### src/rtl/console_keys.sv
// Console key debouncer and command sequencer: one command per debounced press.
// Optional auto-repeat of the held key is compiled in with `define CONSOLE_REPEAT_EN.
module console_keys #(
    parameter int unsigned DEBOUNCE_TICKS = 4,
    parameter int unsigned REPEAT_TICKS   = 25
) (
    input  logic       clk,
    input  logic       reset_n,
    input  logic       scan_tick,
    input  logic [9:0] keys,
    input  logic       rept_sw,
    output logic [9:0] keys_db,
    output logic       cmd_valid,
    output logic [3:0] cmd_code,
    input  logic       cmd_ready
);

    localparam logic [3:0] DB_LIMIT = DEBOUNCE_TICKS[3:0];

    typedef enum logic [1:0] {
        ST_IDLE = 2'd0,
        ST_PEND = 2'd1,
        ST_HELD = 2'd2
    } state_t;

    // Lowest set bit of a 10-bit vector; callers guarantee at least one bit is set.
    function automatic logic [3:0] f_lowest(input logic [9:0] v);
        logic [3:0] idx;
        idx = 4'd0;
        for (int i = 9; i >= 0; i--) begin
            idx = v[i] ? 4'(i) : idx;
        end
        return idx;
    endfunction

    logic [3:0] r_cnt [10];
    logic [9:0] r_keys_db;
    logic [9:0] r_db_d;
    logic [9:0] w_press;

    state_t     r_state;
    state_t     w_state_nxt;
    logic [3:0] r_sel;
    logic [3:0] w_sel_nxt;
    logic       r_cmd_valid;
    logic       w_valid_nxt;
    logic [3:0] r_cmd_code;
    logic [3:0] w_code_nxt;

`ifdef CONSOLE_REPEAT_EN
    localparam logic [7:0] RPT_LIMIT = REPEAT_TICKS[7:0];
    logic [7:0] r_rpt_cnt;
    logic [7:0] w_rpt_nxt;
`else
    logic w_unused_rept;
    assign w_unused_rept = rept_sw;
`endif

    // Per-key debounce: the level flips only after DEBOUNCE_TICKS consecutive disagreeing scans.
    always_ff @(posedge clk or negedge reset_n) begin
        if (!reset_n) begin
            for (int i = 0; i < 10; i++) begin
                r_cnt[i] <= 4'd0;
            end
            r_keys_db <= 10'd0;
        end else if (scan_tick) begin
            for (int i = 0; i < 10; i++) begin
                if (keys[i] == r_keys_db[i]) begin
                    r_cnt[i] <= 4'd0;
                end else if (r_cnt[i] + 4'd1 == DB_LIMIT) begin
                    r_keys_db[i] <= ~r_keys_db[i];
                    r_cnt[i]     <= 4'd0;
                end else begin
                    r_cnt[i] <= r_cnt[i] + 4'd1;
                end
            end
        end else begin
            r_keys_db <= r_keys_db;
        end
    end

    // Previous debounced level, so a rise is seen as a press for exactly one clk.
    always_ff @(posedge clk or negedge reset_n) begin
        if (!reset_n) begin
            r_db_d <= 10'd0;
        end else begin
            r_db_d <= r_keys_db;
        end
    end

    assign w_press = r_keys_db & ~r_db_d;

    // Sequencer state and registered command outputs.
    always_ff @(posedge clk or negedge reset_n) begin
        if (!reset_n) begin
            r_state     <= ST_IDLE;
            r_sel       <= 4'd0;
            r_cmd_valid <= 1'b0;
            r_cmd_code  <= 4'd0;
`ifdef CONSOLE_REPEAT_EN
            r_rpt_cnt   <= 8'd0;
`endif
        end else begin
            r_state     <= w_state_nxt;
            r_sel       <= w_sel_nxt;
            r_cmd_valid <= w_valid_nxt;
            r_cmd_code  <= w_code_nxt;
`ifdef CONSOLE_REPEAT_EN
            r_rpt_cnt   <= w_rpt_nxt;
`endif
        end
    end

    // Next-state and next-output logic for the command handshake.
    always_comb begin
        w_state_nxt = r_state;
        w_sel_nxt   = r_sel;
        w_valid_nxt = r_cmd_valid;
        w_code_nxt  = r_cmd_code;
`ifdef CONSOLE_REPEAT_EN
        w_rpt_nxt   = r_rpt_cnt;
`endif
        case (r_state)
            ST_IDLE: begin
                if (|w_press) begin
                    w_sel_nxt   = f_lowest(w_press);
                    w_code_nxt  = f_lowest(w_press) + 4'd1;
                    w_valid_nxt = 1'b1;
                    w_state_nxt = ST_PEND;
                end else begin
                    w_valid_nxt = 1'b0;
                    w_code_nxt  = 4'd0;
                end
            end
            ST_PEND: begin
                // Releasing the key does not retract an offered command.
                if (r_cmd_valid && cmd_ready) begin
                    w_valid_nxt = 1'b0;
                    w_code_nxt  = 4'd0;
                    w_state_nxt = ST_HELD;
`ifdef CONSOLE_REPEAT_EN
                    w_rpt_nxt   = 8'd0;
`endif
                end else begin
                    w_state_nxt = ST_PEND;
                end
            end
            ST_HELD: begin
                w_valid_nxt = 1'b0;
                w_code_nxt  = 4'd0;
                if (scan_tick && (r_keys_db == 10'd0)) begin
                    w_state_nxt = ST_IDLE;
                end else begin
`ifdef CONSOLE_REPEAT_EN
                    if (!rept_sw) begin
                        w_rpt_nxt = 8'd0;
                    end else if (scan_tick && r_keys_db[r_sel]) begin
                        if (r_rpt_cnt + 8'd1 == RPT_LIMIT) begin
                            w_rpt_nxt   = 8'd0;
                            w_valid_nxt = 1'b1;
                            w_code_nxt  = r_sel + 4'd1;
                            w_state_nxt = ST_PEND;
                        end else begin
                            w_rpt_nxt = r_rpt_cnt + 8'd1;
                        end
                    end else begin
                        w_rpt_nxt = r_rpt_cnt;
                    end
`else
                    w_state_nxt = ST_HELD;
`endif
                end
            end
            default: begin
                w_state_nxt = ST_IDLE;
                w_valid_nxt = 1'b0;
                w_code_nxt  = 4'd0;
            end
        endcase
    end

    assign keys_db   = r_keys_db;
    assign cmd_valid = r_cmd_valid;
    assign cmd_code  = r_cmd_code;

endmodule

### config.mk
export PLATFORM = ihp-sg13g2
export DESIGN_NAME = console_keys
export DESIGN_NICKNAME = d
export VERILOG_FILES = /design/src/rtl/console_keys.sv
export SDC_FILE = /design/constraint.sdc
export NUM_CORES = 1
export LEC_CHECK = 0
export BUFFER_PORTS_ARGS = -buffer_cell sg13g2_buf_2
export CAP_MARGIN = 20
export CORE_MARGIN = 20
export CORE_UTILIZATION = 60
export CTS_CLUSTER_SIZE = 5
export DETAILED_ROUTE_END_ITERATION = 10
export PLACE_DENSITY = 0.83
export SETUP_SLACK_MARGIN = 0.2
export SLEW_MARGIN = 20
export SYNTH_ARGS = -nofsm -noshare
export SYNTH_HDL_FRONTEND = slang
export SYNTH_SLANG_ARGS = --single-unit
### constraint.sdc
create_clock -name clk -period 2.15 [get_ports clk]
set_input_delay 0.43 -clock clk [delete_from_list [all_inputs] [get_ports clk]]
set_output_delay 0.43 -clock clk [all_outputs]
set_load 0.02 [all_outputs]
Word level (Yosys, flattened, before mapping)
Cells that the tools add are included.
- output and inout bits: 15
- flip-flop bits (word level): 67
- input bits: 15
- reduce and logical (&&, ||, !) cells: 15
- equality and inequality tests: 24
- mux-type cells: 40
- bitwise operators: 22
- $add $sub $neg: 11
- operators by type and width (cell ; number):
    $mux W4 ; 32
    $add A4 B1 Y4 const B ; 11
    $eq A4 B3 Y1 const B ; 10
    $reduce_and A3 Y1 ; 10
    $not A1 Y1 ; 20
    $and A10 B10 Y10 ; 1
    $eq A1 B1 Y1 ; 10
    $logic_not A10 Y1 ; 1
    $not A10 Y10 ; 1
    $reduce_or A10 Y1 ; 1
    $pmux W4 S2 ; 1
    $mux W2 ; 3
    $pmux W2 S3 ; 1
    $ne A2 B2 Y1 const B ; 2
    $eq A2 B1 Y1 const B ; 1
    $eq A2 B2 Y1 const B ; 1
    $logic_and A1 B1 Y1 ; 2
    $logic_not A2 Y1 ; 1
    $mux W1 ; 2
    $pmux W1 S2 ; 1

Longest topological paths before layout
- depth in word-level cells: 15
- depth in mapped cells: 6
- depth with buffers taken out: 5

Worst setup path before layout
Ideal clock, no wire load.
- kind: in2reg
- start: in scan_tick
- end: reg r_keys_db[3] (netlist: keys_db[3])
- setup time: 0.123 ns
- slack: 1.083 ns
- stages: 5
- data arrival time: 0.945 ns
- cells stage by stage: buf_8 > buf_8 > nand3_1 > nor3_2 > mux2_1
- word-level cells in the longest chain between the ends: 1
- RTL lines (what ; line ; text):
    from (decl) ; 9 ; input logic scan_tick,
    $reduce_and A3 Y1 (no line) ; -- ;
    to (signal, indexed assignment) ; 71 ; r_keys_db[i] <= ~r_keys_db[i];
    to (signal assigned) ; 78 ; r_keys_db <= r_keys_db;
    to (decl) ; 37 ; logic [9:0] r_keys_db;
No other way between the ends.
A chain may end at the register's enable or synchronous reset.

Worst setup path after layout
- start: reg r_keys_db[9] (netlist: keys_db[9])
- end: out keys_db[9]
- RTL lines (what ; line ; text):
    to (decl) ; 12 ; output logic [9:0] keys_db,
No word-level cell between the ends.

==> results.cfg <==
[floorplan]
rows = 25
fp.dieH_um = 139
start_util = 0.631
nWellTaps = 0
coreArea_um2 = 9300
dieArea_um2 = 19300
design.portCount = 30
die_w_um = 139

[yosys]
synth_comb_area_leader = simple AND/OR/NAND/NOR gates
yosysSeqAreaShare = 0.560
yosysUniqueCellTypes = 29
syn-num-nets = 342
synth_mux_area_frac = 0.0309
synth-simple-area-share = 0.230
synth-seq-cells = 67
synth_compound_area_frac = 0.110
avgSynthCellArea_um2 = 17.9
synth_area_um2 = 5860
synth_xor_area_frac = 0.0396
synthCells = 327
yosysWarningCount = 1

[flow_run]
cap_violations = 0

[timing]
max_slew_margin = 0.899
finClkSkew_ns = 0.00249
setup_tns_ns = 0
fmax_mhz = 849
drv_fanout = 1
setup_viol = 0
worstMarginPinSlew_ns = 0.253
rsz0062_at_grt = no
period_minus_slack_ns = 1.18
final_hold_viol_count = 0
layout_worst_path_cycle_share = 0.548
slew_viol_final = 0

[route]
via_count = 2554
wl_per_cell_um = 23.1
ant_nets = 0
avgViaCountPerCell = 6.42
drt_pass1_iterations = 4
drc = 0
first_iter_violations = 168
routed_wl_mm = 9.19

[hold_path]
hold_path_end = r_db_d[8]$_DFF_PN0_
hold_depth = 0
holdCritStartpoint = keys_db[8]$_DFFE_PN0P_
hold_class = flop to flop

[critical_path]
end_kind = primary output
cp_cell_sequence = buf_2
r2r-end = cmd_code[3]$_DFFE_PN0P_
rr_startpoint = keys_db[4]$_DFFE_PN0P_
r2r_cells = 5
max_stage_delay_ns = 0.27
critPathRequiredTime_ns = 1.72
worstSetupPathType = flop to primary output
critical_path.top_delay_family = flip-flops
r2r_slack_ns = 1.12
critPathBufInv = 1
worstPathArrival_ns = 0.75
startpoint_type = flop
crit_fanout = 8
cp_slowest_cell = dfrbpq_1

[power]
powerDensity_nw_per_um2 = 671
leakage_nw = 210
peakVddDrop_mv = 3.81

[cts]
cts_hold_buf = 0
cts_max_path_buffers = 2
cts.sinks = 67
cts_buffers = 17
cts_setup_buffers = 0
clk_pin_slew_ns = 0.03
cts_resized = 0
root_buffer = buf_4
clock_latency_ns = 0.33
cts_tree = built
htreeDepth = 4

[placed_design]
gp_congestion = 0.490
port_buffers = 28
dpl.hpwl_mm = 6.82

[layout]
n_fill_cell = 413
fin_nets = 402
final_common_cell = dfrbpq_1
final_cell_mix = dfrbpq_1 (67), nand2_1 (38), o21ai_1 (34)
areaGrowthSynthToFinish_pct = 13.1
finish.utilization = 0.713
regArea_um2 = 3280
drive_gt1_frac = 0.126
diodes = 0
multi_input_area_um2 = 2410

[global_route]
grt_busiest_layer = Metal2
gr-total-overflow = 0
grt_pass1_wl_mm = 14.7
grt_pass1_vias = 2393
grt_antenna_before_repair = 0
gr-usage-metal2 = 0.182
grt_max_degree = 17
grtUsageTotal = 0.0674
grtUsagemetal4 = 0
metal3_usage = 0.0978

[outcome]
outcome = finished with violations
violations = fanout limit
cells in the mapped netlist:
cell type / n / share of area
inv_1: 11 / 0.010
nand3_1: 14 / 0.022
or2_1: 2 / 0.0031
nor2b_2: 2 / 0.0043
nand2b_1: 18 / 0.028
a221oi_1: 2 / 0.0050
nand2_1: 38 / 0.047
buf_1: 1 / 0.0012
a22oi_1: 8 / 0.015
buf_2: 4 / 0.0062
inv_2: 1 / 0.0012
buf_8: 2 / 0.0080
and3_1: 4 / 0.0087
dfrbpq_1: 67 / 0.56
nor2b_1: 14 / 0.022
nand4_1: 4 / 0.0074
and2_1: 2 / 0.0031
nor3_1: 27 / 0.042
o21ai_1: 34 / 0.053
xnor2_1: 11 / 0.027
nand3b_1: 4 / 0.0087
a21oi_1: 9 / 0.014
buf_4: 1 / 0.0025
a21o_1: 11 / 0.024
nor4_1: 12 / 0.022
nor3_2: 1 / 0.0028
mux2_1: 10 / 0.031
nor2_1: 8 / 0.0099
xor2_1: 5 / 0.012
power breakdown:
part / switching [mW] / internal, mW
clock: 0.356 / 0.578
sequential: 0.271 / 2.27
combinational: 0.513 / 0.461
total: 1.14 / 3.31
routing by layer:
layer   routed length [um]  share of wire
Metal2                5130           0.56
Metal3                3730           0.41
Metal4                 321          0.035
Metal5                  11         0.0012
state kept, by name (all words and copies together), names as in the netlist:
| name | flops |
|---|---|
| keys_db | 10 |
| r_db_d | 10 |
| cmd_code | 4 |
| r_state | 2 |
| cmd_valid | 1 |
| r_cnt | 40 |
cell families (layout without fill, tap and decap cells):
group | Yosys count | in the layout
flops | 67 | 67
simple gates | 150 | 150
xor+xnor | 16 | 16
buf+inv | 20 | 91
compound gates | 64 | 64
mux | 10 | 10
worst max path at each step:
stage / startpoint / end / slack, ns / depth (start not counted)
floorplan: scan_tick / keys_db[3]$_DFFE_PN0P_ / 1.08 / 5
global placement: scan_tick / keys_db[1]$_DFFE_PN0P_ / 0.80 / 5
detailed placement: scan_tick / r_cnt[35]$_DFFE_PN0P_ / 0.76 / 6
CTS: keys_db[9]$_DFFE_PN0P_ / keys_db[9] / 0.95 / 1
global route: keys_db[9]$_DFFE_PN0P_ / keys_db[9] / 0.90 / 1
finish: keys_db[9]$_DFFE_PN0P_ / keys_db[9] / 0.97 / 1
per-stage QoR:
step	worst slack [ns]	instance area (um^2)	hold WS, ns	std cells	total power [mW]
3_3_place_gp	0.797	6170	0.267	368	3.46
2_1_floorplan	1.08	5860	0.270	327	3.20
3_5_place_dp	0.762	6170	0.273	368	3.52
5_1_grt	0.899	6630	0.273	398	4.64
6_report	0.972	6630	0.278	398	4.45
4_1_cts	0.951	6630	0.279	398	4.46
area by class of cell:
type | count | share of cell area
Clock inverter | 13 | 0.0107
Clock buffer | 17 | 0.0591
Multi-Input combinational cell | 240 | 0.363
Timing Repair Buffer | 49 | 0.0616
Inverter | 12 | 0.0101
Sequential cell | 67 | 0.495
Note: power is estimated with default switching activity, not from simulation.
